File: src/rtl/booth_seq_mult.sv
// rtl/booth_seq_mult.sv - sequential radix-4 Booth multiplier, one digit per clock
//
// Purpose: multiplies coefficient ia by sample ib for the FIR tap datapath.
// A start/done handshake connects the fetch stage upstream to the tap
// accumulator downstream. A step counter walks the Booth digits, one per
// clock, through a single digit adder.
//
// Optional feature macro: BOOTH_UNSIGNED_EN
//   defined   - operands are unsigned; one extra digit, odone one cycle later
//   undefined - operands are two's complement (default)
//
// Ports:
//   iclk    in   1          system clock, rising edge
//   irst_n  in   1          asynchronous active-low reset
//   istart  in   1          start request, sampled only in IDLE
//   ia      in   WIDTH      multiplicand (coefficient)
//   ib      in   WIDTH      multiplier (sample)
//   obusy   out  1          high in RUN and DONE
//   odone   out  1          one-cycle pulse, oprod valid while high
//   oprod   out  2*WIDTH    registered product, held until next completion
//   ocnt    out  CW         current digit index

module booth_seq_mult #(
    parameter int WIDTH = 8,
    parameter int CW    = $clog2(WIDTH/2+2)
) (
    input  logic                 iclk,
    input  logic                 irst_n,
    input  logic                 istart,
    input  logic [WIDTH-1:0]     ia,
    input  logic [WIDTH-1:0]     ib,
    output logic                 obusy,
    output logic                 odone,
    output logic [2*WIDTH-1:0]   oprod,
    output logic [CW-1:0]        ocnt
);

    localparam int PW = 2*WIDTH;
`ifdef BOOTH_UNSIGNED_EN
    // Zero-extending B by two bits adds a top digit {0,0,B[WIDTH-1]}.
    localparam int NDIG = WIDTH/2 + 1;
`else
    localparam int NDIG = WIDTH/2;
`endif
    localparam logic [CW-1:0] LAST_IDX = CW'(NDIG-1);

    typedef enum logic [1:0] {
        S_IDLE,
        S_RUN,
        S_DONE
    } state_t;

    state_t             r_state;
    state_t             w_state_nxt;

    // r_a is the multiplicand pre-shifted by 2i, so each digit only needs
    // 0, +-A or +-2A of the current register value.
    logic [PW-1:0]      r_a;
    logic [PW-1:0]      r_acc;
    logic [PW-1:0]      r_prod;
    // r_b shifts right two bits per digit; r_bm1 carries B[2i-1].
    logic [WIDTH-1:0]   r_b;
    logic               r_bm1;
    logic [CW-1:0]      r_cnt;

    logic [PW-1:0]      w_a_ext;
    logic [2:0]         w_trip;
    logic [PW-1:0]      w_term;
    logic [PW-1:0]      w_acc_nxt;
    logic               w_last;

`ifdef BOOTH_UNSIGNED_EN
    assign w_a_ext = {{WIDTH{1'b0}}, ia};
`else
    assign w_a_ext = {{WIDTH{ia[WIDTH-1]}}, ia};
`endif

    assign w_trip    = {r_b[1], r_b[0], r_bm1};
    assign w_last    = (r_cnt == LAST_IDX);
    assign w_acc_nxt = r_acc + w_term;

    always_comb begin
        w_term = '0;
        case (w_trip)
            3'b001, 3'b010: w_term = r_a;
            3'b011:         w_term = r_a << 1;
            3'b100:         w_term = -(r_a << 1);
            3'b101, 3'b110: w_term = -r_a;
            default:        w_term = '0;
        endcase
    end

    always_ff @(posedge iclk or negedge irst_n) begin
        if (!irst_n) begin
            r_state <= S_IDLE;
        end else begin
            r_state <= w_state_nxt;
        end
    end

    always_comb begin
        w_state_nxt = r_state;
        obusy       = 1'b0;
        odone       = 1'b0;
        case (r_state)
            S_IDLE: begin
                if (istart) begin
                    w_state_nxt = S_RUN;
                end
            end
            S_RUN: begin
                obusy = 1'b1;
                if (w_last) begin
                    w_state_nxt = S_DONE;
                end
            end
            S_DONE: begin
                obusy       = 1'b1;
                odone       = 1'b1;
                w_state_nxt = S_IDLE;
            end
            default: begin
                w_state_nxt = S_IDLE;
            end
        endcase
    end

    always_ff @(posedge iclk or negedge irst_n) begin
        if (!irst_n) begin
            r_a    <= '0;
            r_b    <= '0;
            r_bm1  <= 1'b0;
            r_acc  <= '0;
            r_prod <= '0;
            r_cnt  <= '0;
        end else begin
            case (r_state)
                S_IDLE: begin
                    r_cnt <= '0;
                    if (istart) begin
                        r_a   <= w_a_ext;
                        r_b   <= ib;
                        r_bm1 <= 1'b0;
                        r_acc <= '0;
                    end
                end
                S_RUN: begin
                    r_acc <= w_acc_nxt;
                    r_a   <= r_a << 2;
                    r_b   <= r_b >> 2;
                    r_bm1 <= r_b[1];
                    r_cnt <= r_cnt + CW'(1);
                    if (w_last) begin
                        r_prod <= w_acc_nxt;
                    end
                end
                S_DONE: begin
                    // DONE always returns to IDLE, where the count reads 0.
                    r_cnt <= '0;
                end
                default: begin
                    r_cnt <= '0;
                end
            endcase
        end
    end

    assign oprod = r_prod;
    assign ocnt  = r_cnt;

endmodule
File: config.mk
export PLATFORM = ihp-sg13g2
export DESIGN_NAME = booth_seq_mult
export DESIGN_NICKNAME = d
export VERILOG_FILES = /design/src/rtl/booth_seq_mult.sv
export SDC_FILE = /design/constraint.sdc
export NUM_CORES = 1
export LEC_CHECK = 0
export BUFFER_PORTS_ARGS = -buffer_cell sg13g2_buf_1
export CORE_MARGIN = 20
export CORE_UTILIZATION = 25
export DETAILED_ROUTE_END_ITERATION = 12
export PLACE_DENSITY = 0.49
export SLEW_MARGIN = 0
export SYNTH_ARGS = -nofsm -noshare
export SYNTH_HDL_FRONTEND = slang
export SYNTH_SLANG_ARGS = --single-unit
File: constraint.sdc
create_clock -name iclk -period 4.4 [get_ports iclk]
set_clock_uncertainty 0.05 [all_clocks]
set_input_delay 0.88 -clock iclk [delete_from_list [all_inputs] [get_ports iclk]]
set_output_delay 0.88 -clock iclk [all_outputs]
set_load 0.03 [all_outputs]
File: ihp-sg13g2_excerpts/config.mk
# Some lines of ihp-sg13g2/config.mk
# The design's config.mk overrides what is set with ?=.
export DONT_USE_CELLS += \
sg13g2_lgcp_1 \
sg13g2_sighold \
sg13g2_slgcp_1 \
sg13g2_dfrbp_2
export MIN_ROUTING_LAYER    ?= Metal2
export MAX_ROUTING_LAYER    ?= Metal5
File: ihp-sg13g2_excerpts/tech.lef
# Some lines of ihp-sg13g2/lef/sg13g2_tech.lef
LAYER Metal2
  TYPE ROUTING ;
  DIRECTION VERTICAL ;
  PITCH 0.48 ;
  WIDTH 0.20 ;
END Metal2
LAYER Metal3
  TYPE ROUTING ;
  DIRECTION HORIZONTAL ;
  PITCH 0.42 ;
  WIDTH 0.20 ;
END Metal3
LAYER Metal4
  TYPE ROUTING ;
  DIRECTION VERTICAL ;
  PITCH 0.48 ;
  WIDTH 0.20 ;
END Metal4
LAYER Metal5
  TYPE ROUTING ;
  DIRECTION HORIZONTAL ;
  PITCH 0.42 ;
  WIDTH 0.20 ;
END Metal5
# Some lines of ihp-sg13g2/lef/sg13g2_stdcell.lef
SITE CoreSite
  CLASS CORE ;
  SIZE 0.48 BY 3.78 ;
END CoreSite
File: ihp-sg13g2_excerpts/setRC.tcl
# Some lines of ihp-sg13g2/setRC.tcl
# kohm/um and pF/um, for estimates until the routed wires are extracted.
set_layer_rc -layer Metal2 -resistance 2.53519E-03 -capacitance 1.69121E-04
set_layer_rc -layer Metal3 -resistance 1.54329E-03 -capacitance 1.82832E-04
set_layer_rc -layer Metal4 -resistance 6.31424E-04 -capacitance 1.66454E-04
set_layer_rc -layer Metal5 -resistance 6.84051E-04 -capacitance 8.57431E-05
set_wire_rc -signal -resistance 2.07259E-03 -capacitance 1.73072E-04
set_wire_rc -clock -resistance 2.48603E-03 -capacitance 1.44812E-04
File: ihp-sg13g2_excerpts/cells.lib
/* Excerpt of the cell library that the flow read, with its values unchanged. It holds, for a
   selection of cell families, the type with the most instances after synthesis (run 1). Some cells
   of the worst setup path after layout (run 1) are included. Some of that path's arcs have their
   delay table, in full. Of an arc's conditions, only those that set its delay on the path are kept.
   The other tables are samples, cut to their first index points. Everything else is left out. */
/* ihp-sg13g2/lib/sg13g2_stdcell_typ_1p20V_25C.lib */
library (sg13g2_stdcell_typ_1p20V_25C) {
  delay_model : table_lookup;
  capacitive_load_unit (1,pf);
  leakage_power_unit : "1pW";
  time_unit : "1ns";
  voltage_unit : "1V";
  nom_temperature : 25;
  nom_voltage : 1.2;
  operating_conditions (sg13g2_stdcell_typ_1p20V_25C) {
    process : 1;
    temperature : 25;
    voltage : 1.2;
  }
  lu_table_template (TIMING_DELAY_7x7ds1) {
    variable_1 : input_net_transition;
    variable_2 : total_output_net_capacitance;
  }
  power_lut_template (passive_POWER_7x1ds1) {
    variable_1 : input_transition_time;
  }
  cell (sg13g2_a21oi_1) {
    area : 9.072;
    cell_leakage_power : 114.477;
    pin (Y) {
      direction : "output";
      function : "!((A1*A2)+B1)";
    }
    pin (A1) {
      direction : "input";
      capacitance : 0.00301392;
    }
    pin (A2) {
      direction : "input";
      capacitance : 0.00304949;
    }
    pin (B1) {
      direction : "input";
      capacitance : 0.00287829;
    }
  }
  cell (sg13g2_buf_1) {
    area : 7.2576;
    cell_leakage_power : 110.317;
    pin (X) {
      direction : "output";
      function : "A";
    }
    pin (A) {
      direction : "input";
      capacitance : 0.00226339;
    }
  }
  cell (sg13g2_dfrbpq_1) {
    area : 48.9888;
    cell_leakage_power : 510.516;
    pin (Q) {
      direction : "output";
      function : "IQ";
    }
    pin (CLK) {
      direction : "input";
      capacitance : 0.00276968;
      internal_power () {
        rise_power (passive_POWER_7x1ds1) {
          index_1 ("0.0186, 0.0966");
          values ( \
            "0.0110468, 0.0106605" \
          );
        }
      }
    }
    pin (D) {
      direction : "input";
      capacitance : 0.00141962;
    }
    pin (RESET_B) {
      direction : "input";
      capacitance : 0.00508666;
    }
    ff (IQ,IQN) {
      clear : "RESET_B'";
      clocked_on : "CLK";
      next_state : "D";
    }
  }
  cell (sg13g2_mux2_1) {
    area : 18.144;
    pin (X) {
      direction : "output";
      function : "(!S*A0)+(S*A1)";
      timing () {
        related_pin : "S";
        timing_sense : positive_unate;
        timing_type : combinational;
        when : "(!A0 * A1)";
        cell_fall (TIMING_DELAY_7x7ds1) {
          index_1 ("0.0186, 0.0966, 0.174, 0.3294, 0.6408, 1.263, 2.5074");
          index_2 ("0.001, 0.0234, 0.039, 0.0648, 0.108, 0.18, 0.3");
          values ( \
            "0.108231, 0.174103, 0.210186, 0.268315, 0.364718, 0.52482, 0.791297", \
            "0.13872, 0.20482, 0.241274, 0.299409, 0.395742, 0.555853, 0.822246", \
            "0.160688, 0.228133, 0.264794, 0.323126, 0.419581, 0.579726, 0.846489", \
            "0.194421, 0.265247, 0.302119, 0.360774, 0.4575, 0.617735, 0.884337", \
            "0.242293, 0.319649, 0.357619, 0.416473, 0.513441, 0.673999, 0.940927", \
            "0.305747, 0.394415, 0.434667, 0.494957, 0.591891, 0.752426, 1.01931", \
            "0.392534, 0.498699, 0.543199, 0.606752, 0.705641, 0.86717, 1.13446" \
          );
        }
      }
    }
    pin (A0) {
      direction : "input";
      capacitance : 0.00278055;
    }
    pin (A1) {
      direction : "input";
      capacitance : 0.00288461;
    }
    pin (S) {
      direction : "input";
      capacitance : 0.00505031;
    }
  }
  cell (sg13g2_nand2_1) {
    area : 7.2576;
    cell_leakage_power : 81.2456;
    pin (Y) {
      direction : "output";
      function : "!(A*B)";
    }
    pin (A) {
      direction : "input";
      capacitance : 0.00288593;
    }
    pin (B) {
      direction : "input";
      capacitance : 0.00297812;
    }
  }
  cell (sg13g2_nor2_1) {
    area : 7.2576;
    pin (Y) {
      direction : "output";
      function : "!(A+B)";
      timing () {
        related_pin : "B";
        timing_sense : negative_unate;
        timing_type : combinational;
        cell_fall (TIMING_DELAY_7x7ds1) {
          index_1 ("0.0186, 0.0966, 0.174, 0.3294, 0.6408, 1.263, 2.5074");
          index_2 ("0.001, 0.0234, 0.039, 0.0648, 0.108, 0.18, 0.3");
          values ( \
            "0.0219387, 0.0737406, 0.108211, 0.165142, 0.260506, 0.419373, 0.68405", \
            "0.0431965, 0.119781, 0.157191, 0.215366, 0.310773, 0.469518, 0.734276", \
            "0.0545436, 0.154157, 0.198188, 0.261703, 0.359724, 0.518755, 0.783124", \
            "0.0688692, 0.205559, 0.262306, 0.339533, 0.449556, 0.615191, 0.880689", \
            "0.0873237, 0.280785, 0.358076, 0.459941, 0.597672, 0.790102, 1.0737", \
            "0.10902, 0.384406, 0.495475, 0.63532, 0.822689, 1.06863, 1.40788", \
            "0.131103, 0.515321, 0.67762, 0.882984, 1.14255, 1.48329, 1.92656" \
          );
        }
      }
    }
    pin (A) {
      direction : "input";
      capacitance : 0.00304068;
    }
    pin (B) {
      direction : "input";
      capacitance : 0.00291906;
    }
  }
  cell (sg13g2_o21ai_1) {
    area : 9.072;
    cell_leakage_power : 126.64;
    pin (Y) {
      direction : "output";
      function : "!((A1+A2)*B1)";
    }
    pin (A1) {
      direction : "input";
      capacitance : 0.00337155;
    }
    pin (A2) {
      direction : "input";
      capacitance : 0.0033406;
    }
    pin (B1) {
      direction : "input";
      capacitance : 0.00320963;
    }
  }
  cell (sg13g2_or3_1) {
    area : 12.7008;
    pin (X) {
      direction : "output";
      function : "(A+B+C)";
      timing () {
        related_pin : "B";
        timing_sense : positive_unate;
        timing_type : combinational;
        cell_fall (TIMING_DELAY_7x7ds1) {
          index_1 ("0.0186, 0.0966, 0.174, 0.3294, 0.6408, 1.263, 2.5074");
          index_2 ("0.001, 0.0234, 0.039, 0.0648, 0.108, 0.18, 0.3");
          values ( \
            "0.128107, 0.203094, 0.240933, 0.300179, 0.396809, 0.556906, 0.823261", \
            "0.156272, 0.231527, 0.269774, 0.328907, 0.425563, 0.585704, 0.852069", \
            "0.177169, 0.254006, 0.292505, 0.351961, 0.448708, 0.608977, 0.87564", \
            "0.209146, 0.28931, 0.328312, 0.388304, 0.485781, 0.645965, 0.91237", \
            "0.253286, 0.340232, 0.380473, 0.440705, 0.538595, 0.699444, 0.966367", \
            "0.31122, 0.411361, 0.453286, 0.516435, 0.613602, 0.774322, 1.04102", \
            "0.38955, 0.50993, 0.557556, 0.623937, 0.725409, 0.886033, 1.15326" \
          );
        }
      }
    }
    pin (A) {
      direction : "input";
      capacitance : 0.00259423;
    }
    pin (B) {
      direction : "input";
      capacitance : 0.00252763;
    }
    pin (C) {
      direction : "input";
      capacitance : 0.00240308;
    }
  }
}
Word-level counts from Yosys, hierarchy flattened
Cells that the tools add are included.
{ "totals": {"register_bits": 62, "elab_cells": 45} }
{ "op_classes": {"n_eq_ne": 11, "muxes": 15, "add_sub_neg": 4, "n_reduce_logical": 8} }
{ "ops": {"columns": ["operator", "n"], "rows": [
  ["$pmux 16 s2", 2],
  ["$pmux 16 s4", 1],
  ["$mux 16", 2],
  ["$neg 16->16", 2],
  ["$add 16x16->16", 1],
  ["$pmux 8 s2", 1],
  ["$eq 3x2->1 const B", 3],
  ["$eq 3x3->1 const B", 3],
  ["$mux 8", 1],
  ["$reduce_and 2->1", 3],
  ["$reduce_or 2->1", 3],
  ["$mux 2", 2],
  ["$ne 2x2->1 const B", 2],
  ["$pmux 2 s2", 1],
  ["$add 3x1->3 const B", 1],
  ["$eq 3x1->1 const B", 1],
  ["$mux 1", 3],
  ["$mux 3", 1],
  ["$eq 2x1->1 const B", 1],
  ["$eq 2x2->1 const B", 1],
  ["$logic_not 2->1", 1],
  ["$pmux 1 s2", 1],
  ["$reduce_bool 2->1", 1]
]} }

Logic depth before layout (Yosys ltp)
Gate-level depths: netlist (run 1).
{ "logic_depth": {"depth_word": 5, "depth_mapped": 18, "depth_no_buf": 14} }

Worst setup path before layout (run 1)
No wires, ideal clock.
{ "synth_timing": {"path_type": "flip-flop to flip-flop", "start": "register r_b[0]", "end": "register r_acc[15]", "path_buffers": 2, "required_time_ns": 4.233, "setup_ns": 0.117, "path_slack_ns": 1.844, "stages_incl_launch_ff": 17, "period_less_slack_ns": 2.556, "arrival_time_ns": 2.390, "path_cell_list": "dfrbpq_1 -> buf_8 -> and2_2 -> buf_8 -> a221oi_1 -> nand3_1 -> o21ai_1 -> nand4_1 -> nor2b_2 -> a221oi_1 -> nor3_2 -> nor4_2 -> a21o_2 -> a21oi_2 -> nor4_2 -> a21o_1 -> a21o_1"} }
{ "synth_between": {"elab_chain_cells": 5, "word_cells_on_any_way": 11, "cone_classes": "add/sub (1); eq/ne (6); mux (2); reduce/logical (2)"} }
{ "synth_lines": {"columns": ["element", "line_no", "text"], "rows": [
  ["from (decl)", "62", "logic [WIDTH-1:0] r_b;"],
  ["from (signal assigned)", "142", "r_b <= ib;"],
  ["from (signal assigned)", "150", "r_b <= r_b >> 2;"],
  ["$eq 3x3->1 (tied with other cells)", "84", "case (w_trip)"],
  ["$reduce_or 2->1", "84", null],
  ["$pmux 16 s4 *", "84", null],
  ["$add 16x16->16 *", "80", "assign w_acc_nxt = r_acc + w_term;"],
  ["$pmux 16 s2 *", "137", "case (r_state)"],
  ["to (signal assigned)", "148", "r_acc <= w_acc_nxt;"],
  ["to (decl)", "59", "logic [PW-1:0] r_acc;"]
]} }
Mark *: on every way between the ends. The rest lies on a longest branch, timed or not.
A chain may end at the register's enable or synchronous reset.

Worst setup path after layout (run 1)
{ "layout_timing": {"start": "register r_bm1", "end": "register r_acc[15]"} }
{ "layout_between": {"elab_chain_cells": 5, "word_cells_on_any_way": 11, "cone_classes": "add/sub (1); eq/ne (6); mux (2); reduce/logical (2)"} }
{ "layout_lines": {"columns": ["element", "line_no", "text"], "rows": [
  ["from (decl)", "63", "logic r_bm1;"],
  ["from (signal assigned)", "151", "r_bm1 <= r_b[1];"],
  ["$eq 3x3->1 (tied with other cells)", "84", null],
  ["$reduce_or 2->1", "84", null],
  ["$pmux 16 s4 *", "84", null],
  ["$add 16x16->16 *", "80", null],
  ["$pmux 16 s2 *", "137", null]
]} }
Marked as above.

The excerpt's cells in the synthesized netlist (run 1)
{ "synth_cells_by_type": {"columns": ["cell_type", "n", "total_area_um2"], "rows": [
  ["o21ai_1", 93, 843.7],
  ["nand2_1", 80, 580.6],
  ["dfrbpq_1", 62, 3037.3],
  ["buf_1", 48, 348.4],
  ["a21oi_1", 46, 417.3],
  ["nor2_1", 31, 225.0],
  ["mux2_1", 5, 90.7],
  ["or3_1", 5, 63.5],
  ["other types (28)", 245, 2759.1],
  ["all cells", 615, 8365.6]
]} }

Cell delays on the worst setup path of the routed design (run 1)
Loads are pin plus wire capacitance. Wire resistance can move a delay away from a plain table lookup.
{ "layout_path_start": {"path_type": "flip-flop to flip-flop", "launch_clk_at_ns": 0.2952} }
{ "layout_arcs": {"columns": ["cell_type", "pins", "edges", "wire_delay_in_ns", "input_slew_ns", "output_load_pF", "arc_delay_ns", "t_out_ns"], "rows": [
  ["dfrbpq_1", "CLK->Q", "rise->rise", 0.0000, 0.0280, 0.0151, 0.2018, 0.4971],
  ["buf_1", "A->X", "rise->rise", 0.0001, 0.0695, 0.0474, 0.2041, 0.7013],
  ["xor2_1", "A->X", "rise->rise", 0.0004, 0.1979, 0.0366, 0.3477, 1.0494],
  ["and4_1", "C->X", "rise->rise", 0.0007, 0.3262, 0.0066, 0.2406, 1.2907],
  ["nor2_1", "B->Y", "rise->fall", 0.0000, 0.0551, 0.0118, 0.0622, 1.3530],
  ["o21ai_1", "A1->Y", "fall->rise", 0.0001, 0.0573, 0.0135, 0.1694, 1.5225],
  ["nand4_1", "D->Y", "rise->fall", 0.0001, 0.1737, 0.0174, 0.2634, 1.7861],
  ["a21oi_1", "A1->Y", "fall->rise", 0.0004, 0.2224, 0.0123, 0.1734, 1.9598],
  ["a221oi_1", "A2->Y", "rise->fall", 0.0002, 0.1353, 0.0055, 0.1220, 2.0820],
  ["or3_1", "B->X", "fall->fall", 0.0001, 0.0964, 0.0149, 0.2027, 2.2848],
  ["o21ai_1", "A1->Y", "fall->rise", 0.0001, 0.0700, 0.0339, 0.3174, 2.6023],
  ["a21oi_2", "A1->Y", "rise->fall", 0.0005, 0.3558, 0.0167, 0.1655, 2.7683],
  ["mux2_1", "S->X", "fall->fall", 0.0001, 0.1168, 0.0069, 0.1619, 2.9303],
  ["nor4_2", "C->Y", "fall->rise", 0.0001, 0.0457, 0.0156, 0.1877, 3.1181],
  ["a21o_1", "A2->X", "rise->rise", 0.0002, 0.1862, 0.0044, 0.1561, 3.2745],
  ["a21o_1", "A2->X", "rise->rise", 0.0000, 0.0371, 0.0022, 0.0964, 3.3709]
]} }
{ "layout_capture": {"arrival_time_ns": 3.3709, "required_time_ns": 4.5415, "path_slack_ns": 1.1706} }

==> flow_metrics.tcl, run 1 <==
set metrics [dict create \
    yosys.area_share.simple 0.262 \
    dieArea_um2 49700 \
    synth_area_um2 8370 \
    powerDensity_nw_per_um2 395 \
    max_slew_margin 0.828 \
    die_y_um 223 \
    cts.sink_count 62 \
    fmax_mhz 310 \
    cts-root-buf "buf_8" \
    switching_power_mw 1.39 \
    synth_cells 615 \
    cts_setup_buffers 0 \
    grt_pass1_wl_mm 28.8 \
    r2r-start "r_bm1$_DFFE_PN0P_" \
    cts_buffers 17 \
    tns_ps 0 \
    synth-seq-cells 62 \
    final_cell_mix "buf_1, o21ai_1, nand2_1" \
    start_kind "flip-flop" \
    avgSynthCellArea_um2 13.6 \
    htreeDepth 4 \
    rsz0062_at_grt "no" \
    cts_tree "done" \
    grt_antenna_before_repair 0 \
    n_antenna_cell 0 \
    failed_checks "fanout limit" \
    grt_max_degree 17 \
    slowest_delay_ps 350 \
    nNetsFinal 689 \
    vias 4417 \
    fin_hold_ws_ps 227 \
    p_seq_frac 0.343 \
    leakage_nw 1480 \
    fillers 2248 \
    fanout_violations 1 \
    place.gp.congestion 0.484 \
    ctsHoldBuffers 0 \
    clk_latency_ps 300 \
    synth_comb_area_leader "simple AND/OR/NAND/NOR gates" \
    cts_buffer_depth 2 \
    start_util 0.258 \
    maxCapViolCount 0 \
    p_comb_frac 0.452 \
    synthMuxAreaShare 0.0108 \
    finalCriticalPeriod_ps 3230 \
    io_buffers 39 \
    grt-ovfl-total 0 \
    fp-row-count 47 \
    hold_violations 0 \
    worst_pin_slew_ps 432 \
    core_um2 32400 \
    finalSetupViolations 0 \
    final_common_cell "buf_1" \
    synth_cell_types 36 \
    internal_power_mw 2.29 \
    dpl.hpwl_mm 14.1 \
    critPathLaunch "r_bm1$_DFFE_PN0P_" \
    antenna_left 0 \
    synth_warnings 1 \
    slowest_stage "xor2_1" \
    cts_resized 0 \
    vdd_drop_max_uv 5380 \
    min_from "oprod[14]$_DFFE_PN0P_" \
    crit_path_max_fanout 8 \
    drt_iter0_drc 210 \
    fp.dieW_um 223 \
    grt_pass1_vias 4440 \
    postPlaceCellArea_um2 8540 \
    crit_buf_inv 1 \
    critical-path-top-delay-family "compound AO/OA/AOI/OAI gates" \
    synth-main-ff-cell "dfrbpq_1" \
    taps 0 \
    wire_per_inst_um 26.6 \
    track_usage 0.0506 \
    maxSlewViolCount 0 \
    post-route-cell-area_um2 9300 \
    hold_path.class "reg -> reg" \
    final_cells 670 \
    clkPwrFrac 0.205 \
    synth_compound_area_frac 0.227 \
    place_inst 651 \
    wirelength_mm 17.8 \
    firstDrtPassIters 4 \
    arrival_ps 3370 \
    switching_share 0.377 \
    status "finished, violations left" \
    clkTransAtPathRegs_ps 30 \
    syn-num-nets 634 \
    synth_xor_area_frac 0.0573 \
    syn2layout_area_growth_pct 11.2 \
    vias_per_cell 6.59 \
    seq_area_frac_synth 0.363 \
    endpoint_kind "flip-flop" \
    drcViolationCount 0 \
    io_pins 40 \
    finalCritPeriodShare 0.734 \
    cp.required_ps 4540 \
    path_cells "buf_1, xor2_1, and4_1, nor2_1, o21ai_1, nand4_1, a21oi_1, a221oi_1, or3_1, o21ai_1, a21oi_2, mux2_1, nor4_2, a21o_1, a21o_1" \
    critPathKind "reg -> reg" \
    drive_gt1_frac 0.0507 \
]
## final cells by class
cell class              count  area [um^2]  area share
clock buffers              17          749      0.0806
inverters                  28          152      0.0164
multi-input cells         466         4660       0.501
flip-flops and latches     62         3040       0.327
clock inverters             2         10.9     0.00117
repair buffers             95          689      0.0741
## layer usage
metal,track usage,wire length [um]
Metal2,0.129,9790
Metal4,0,354
Metal5,0,0
Metal3,0.0790,7650
## state kept, by name, summed over array words and instances, names as in the netlist
name	cells
oprod	16
r_a	16
r_acc	16
r_b	8
ocnt	3
r_state	2
r_bm1	1
## metrics by stage
step	worst slack [ps]	power, mW	utilization
floorplan	1840	2.56	-
finish	1170	3.68	0.287
CTS	1200	3.71	0.287
global placement	1310	2.91	0.264
detailed placement	1210	2.94	0.264
global route	934	3.96	0.287
## cell usage after synthesis (4+ instances only)
| master | number | area [um^2] |
|---|---|---|
| nor4_2 | 6 | 131 |
| a221oi_1 | 14 | 203 |
| and3_1 | 6 | 76.2 |
| nor3_1 | 16 | 145 |
| nand3_1 | 12 | 109 |
| o21ai_1 | 93 | 844 |
| nor4_1 | 7 | 76.2 |
| nand4_1 | 12 | 131 |
| buf_4 | 4 | 58.1 |
| buf_1 | 48 | 348 |
| nand2_1 | 80 | 581 |
| mux2_1 | 5 | 90.7 |
| or2_1 | 11 | 99.8 |
| inv_1 | 28 | 152 |
| a21o_1 | 17 | 216 |
| buf_2 | 4 | 36.3 |
| or3_1 | 5 | 63.5 |
| xor2_1 | 7 | 102 |
| xnor2_1 | 26 | 377 |
| nor2b_1 | 9 | 81.6 |
| nand2b_1 | 13 | 118 |
| a22oi_1 | 15 | 163 |
| nor2_1 | 31 | 225 |
| a21oi_1 | 46 | 417 |
| dfrbpq_1 | 62 | 3040 |
| and2_1 | 15 | 136 |
## kinds of logic after synthesis
kind of cell / Yosys count
AOI/OAI and AO/OA: 189
xor gates and xnor gates: 33
buffers and inverters: 87
DFF: 62
muxes: 5
and+or+nand+nor: 239
## power groups by stage
stage / clock network [mW] / logic (mW) / registers [mW]
2_1_floorplan: 0 / 1.30 / 1.26
3_3_place_gp: 0 / 1.64 / 1.27
3_5_place_dp: 0 / 1.67 / 1.27
4_1_cts: 0.769 / 1.68 / 1.26
5_1_grt: 0.797 / 1.87 / 1.29
6_report: 0.753 / 1.66 / 1.26
## final timing paths
kind                                         end  cells past startpoint  slack, ps
max                        r_acc[15]$_DFFE_PN0P_                     15       1170
min reg2reg                oprod[14]$_DFFE_PN0P_                      2        230
max in group asynchronous  oprod[14]$_DFFE_PN0P_                      4       2860
max reg2reg                r_acc[15]$_DFFE_PN0P_                     15       1170
min                        oprod[14]$_DFFE_PN0P_                      2        230
min in group asynchronous   oprod[1]$_DFFE_PN0P_                      1        780
## worst reg2reg max path: cells and delay by family (launching register included)
family	cells	stage delay, ps
compound gates	7	1210
xor+xnor	1	350
buf+inv	1	200
flops	1	200
mux	1	160
simple gates	5	950
Power figures use the tool's default switching activity.
==> run 2: changes to the inputs <==
--- a/config.mk
+++ b/config.mk
@@ -9,7 +9,7 @@
 export CORE_MARGIN = 20
 export CORE_UTILIZATION = 25
 export DETAILED_ROUTE_END_ITERATION = 12
-export PLACE_DENSITY = 0.49
+export PLACE_DENSITY = 0.5
 export SLEW_MARGIN = 0
 export SYNTH_ARGS = -nofsm -noshare
 export SYNTH_HDL_FRONTEND = slang
==> constraint.sdc (replaced) <==
create_clock -name iclk -period 2.93 [get_ports iclk]
set_clock_uncertainty 0.05 [all_clocks]
set_input_delay 0.586 -clock iclk [delete_from_list [all_inputs] [get_ports iclk]]
set_output_delay 0.586 -clock iclk [all_outputs]
set_load 0.03 [all_outputs]
==> run 2 against run 1 <==
Largest cell class unchanged. The run still ends with fanout limit unresolved. Worst hold slack gained 1.6 ps. First-iteration DRC count grew 28%. Via count grew 4.7%. Critical path type unchanged. Register-to-register slack lost 1000 ps. Clock-buffer cell count is the same. Routed wire length grew 3.6%. Non-clock buffer count grew 62. Largest power group unchanged.
==> flow_metrics.tcl, run 2 (same netlist as run 1, synthesis figures left out) <==
set metrics [dict create \
    maxCapViolCount 0 \
    die_y_um 223 \
    finalCriticalPeriod_ps 2760 \
    critPathLaunch "r_bm1$_DFFE_PN0P_" \
    grt-ovfl-total 0 \
    start_util 0.258 \
    place.gp.congestion 0.487 \
    metal2_length_mm 9.71 \
    grt_pass1_vias 4549 \
    dr_wl_metal3_mm 8.17 \
    final_common_cell "buf_1" \
    dpl.hpwl_mm 14.0 \
    max_slew_margin 0.756 \
    drt_iter0_drc 268 \
    htreeDepth 4 \
    fp.dieW_um 223 \
    wl_metal4_um 538 \
    grt_pass1_wl_mm 28.5 \
    cp_common_cell "buf_1" \
    cts_buffers 17 \
    fanout_violations 1 \
    clk_latency_ps 310 \
    syn2layout_area_growth_pct 17.9 \
    grt_max_degree 17 \
    timing.rr.end "r_acc[15]$_DFFE_PN0P_" \
    arrival_ps 2880 \
    regArea_um2 3040 \
    track_usage 0.0503 \
    cp.required_ps 3050 \
    maxSlewViolCount 0 \
    finalCritPeriodShare 0.942 \
    finalSetupViolations 0 \
    finalPower_mw 5.79 \
    vdd_drop_max_uv 4690 \
    r2r-start "r_bm1$_DFFE_PN0P_" \
    slowest_delay_ps 240 \
    cts_buffer_depth 2 \
    nNetsFinal 751 \
    vias 4625 \
    post-route-cell-area_um2 9860 \
    worst_pin_slew_ps 611 \
    final_cell_mix "buf_1, o21ai_1, nand2_1" \
    start_kind "flip-flop" \
    drcViolationCount 0 \
    wire_per_inst_um 25.2 \
    fin_util 0.304 \
    postPlaceCellArea_um2 8740 \
    multi_input_area_um2 4720 \
    hold_path.class "reg -> reg" \
    crit_end "r_acc[15]$_DFFE_PN0P_" \
    failed_checks "fanout limit" \
    wirelength_mm 18.4 \
    n_antenna_cell 0 \
    clkTransAtPathRegs_ps 30 \
    leakage_nw 1450 \
    cts-root-buf "buf_8" \
    critical-path-top-delay-family "compound AO/OA/AOI/OAI gates" \
    io_pins 40 \
    fmax_mhz 362 \
    firstDrtPassIters 4 \
    fp-row-count 47 \
    dpl_worst_slack_ps 34.0 \
    critPathKind "reg -> reg" \
    status "finished, violations left" \
    taps 0 \
    antenna_left 0 \
    drive_gt1_frac 0.0915 \
    cts.sink_count 62 \
    crit_buf_inv 4 \
    rr_worst_depth 18 \
    powerDensity_nw_per_um2 587 \
    endpoint_kind "flip-flop" \
    grt_antenna_before_repair 0 \
    fin_ws_ps 170 \
    path_cells "buf_1, nand2_1, nor2_2, a221oi_1, buf_1, nand2_1, nand4_1, buf_2, a21oi_2, a221oi_1, or3_1, o21ai_1, buf_1, a21oi_2, mux2_1, nor4_2, a21o_1, a21o_1" \
    core_um2 32400 \
    io_buffers 39 \
    dieArea_um2 49700 \
    slowest_stage "dfrbpq_1" \
    hold_violations 0 \
    cp.depth 18 \
    r2r_slack_ps 170 \
    fillers 2222 \
    cts_tree "done" \
    tns_ps 0 \
    vias_per_cell 6.32 \
    crit_path_max_fanout 6 \
]
[run 2: through the flow]
stage                     hold slack (ps)  cells
after global placement                222    677
after detailed placement              226    677
after floorplan                       213    615
after CTS                             234    696
after global routing                  244    732
final                                 229    732
[run 2: worst min-delay path, cell delays in order (launching register included)]
cell	delay, ps
dfrbpq_1	170
nand2_1	30
o21ai_1	40
[run 2: layout make-up]
cell class | count | share of cell area
multi-input combinational | 466 | 0.479
sequential | 62 | 0.309
timing repair buffer | 157 | 0.120
clock buffer | 17 | 0.0760
inverter | 28 | 0.0155
clock inverter | 2 | 0.00110
[run 2: timing repair]
item                       in CTS  in global routing
setup buffers                   0                 36
resized for setup               0                 24
setup endpoints to repair       0                 10
hold buffers                    0                  0
[run 2: power breakdown]
group          internal, mW  switching (mW)  total, mW
registers              1.68           0.224       1.91
clock network         0.819           0.325       1.14
logic                  1.11            1.63       2.74
total                  3.61            2.18       5.79
[run 2: how the worst min path moves through the flow]
stage,start,end,slack [ps],cells past startpoint
4_1_cts,oprod[12]$_DFFE_PN0P_,oprod[12]$_DFFE_PN0P_,230,2
3_5_place_dp,oprod[12]$_DFFE_PN0P_,oprod[12]$_DFFE_PN0P_,230,2
6_report,oprod[15]$_DFFE_PN0P_,oprod[15]$_DFFE_PN0P_,230,2
3_3_place_gp,oprod[1]$_DFFE_PN0P_,oprod[1]$_DFFE_PN0P_,220,2
5_1_grt,oprod[13]$_DFFE_PN0P_,oprod[13]$_DFFE_PN0P_,240,2
2_1_floorplan,r_acc[5]$_DFFE_PN0P_,r_acc[5]$_DFFE_PN0P_,210,2
[run 2: layer usage]
layer | up-vias | part of all wire | global-route usage
Metal1 | 2411 | - | -
Metal2 | 2095 | 0.53 | 0.123
Metal3 | 115 | 0.44 | 0.0821
Metal4 | 4 | 0.029 | 0
Metal5 | - | 0.00065 | 0
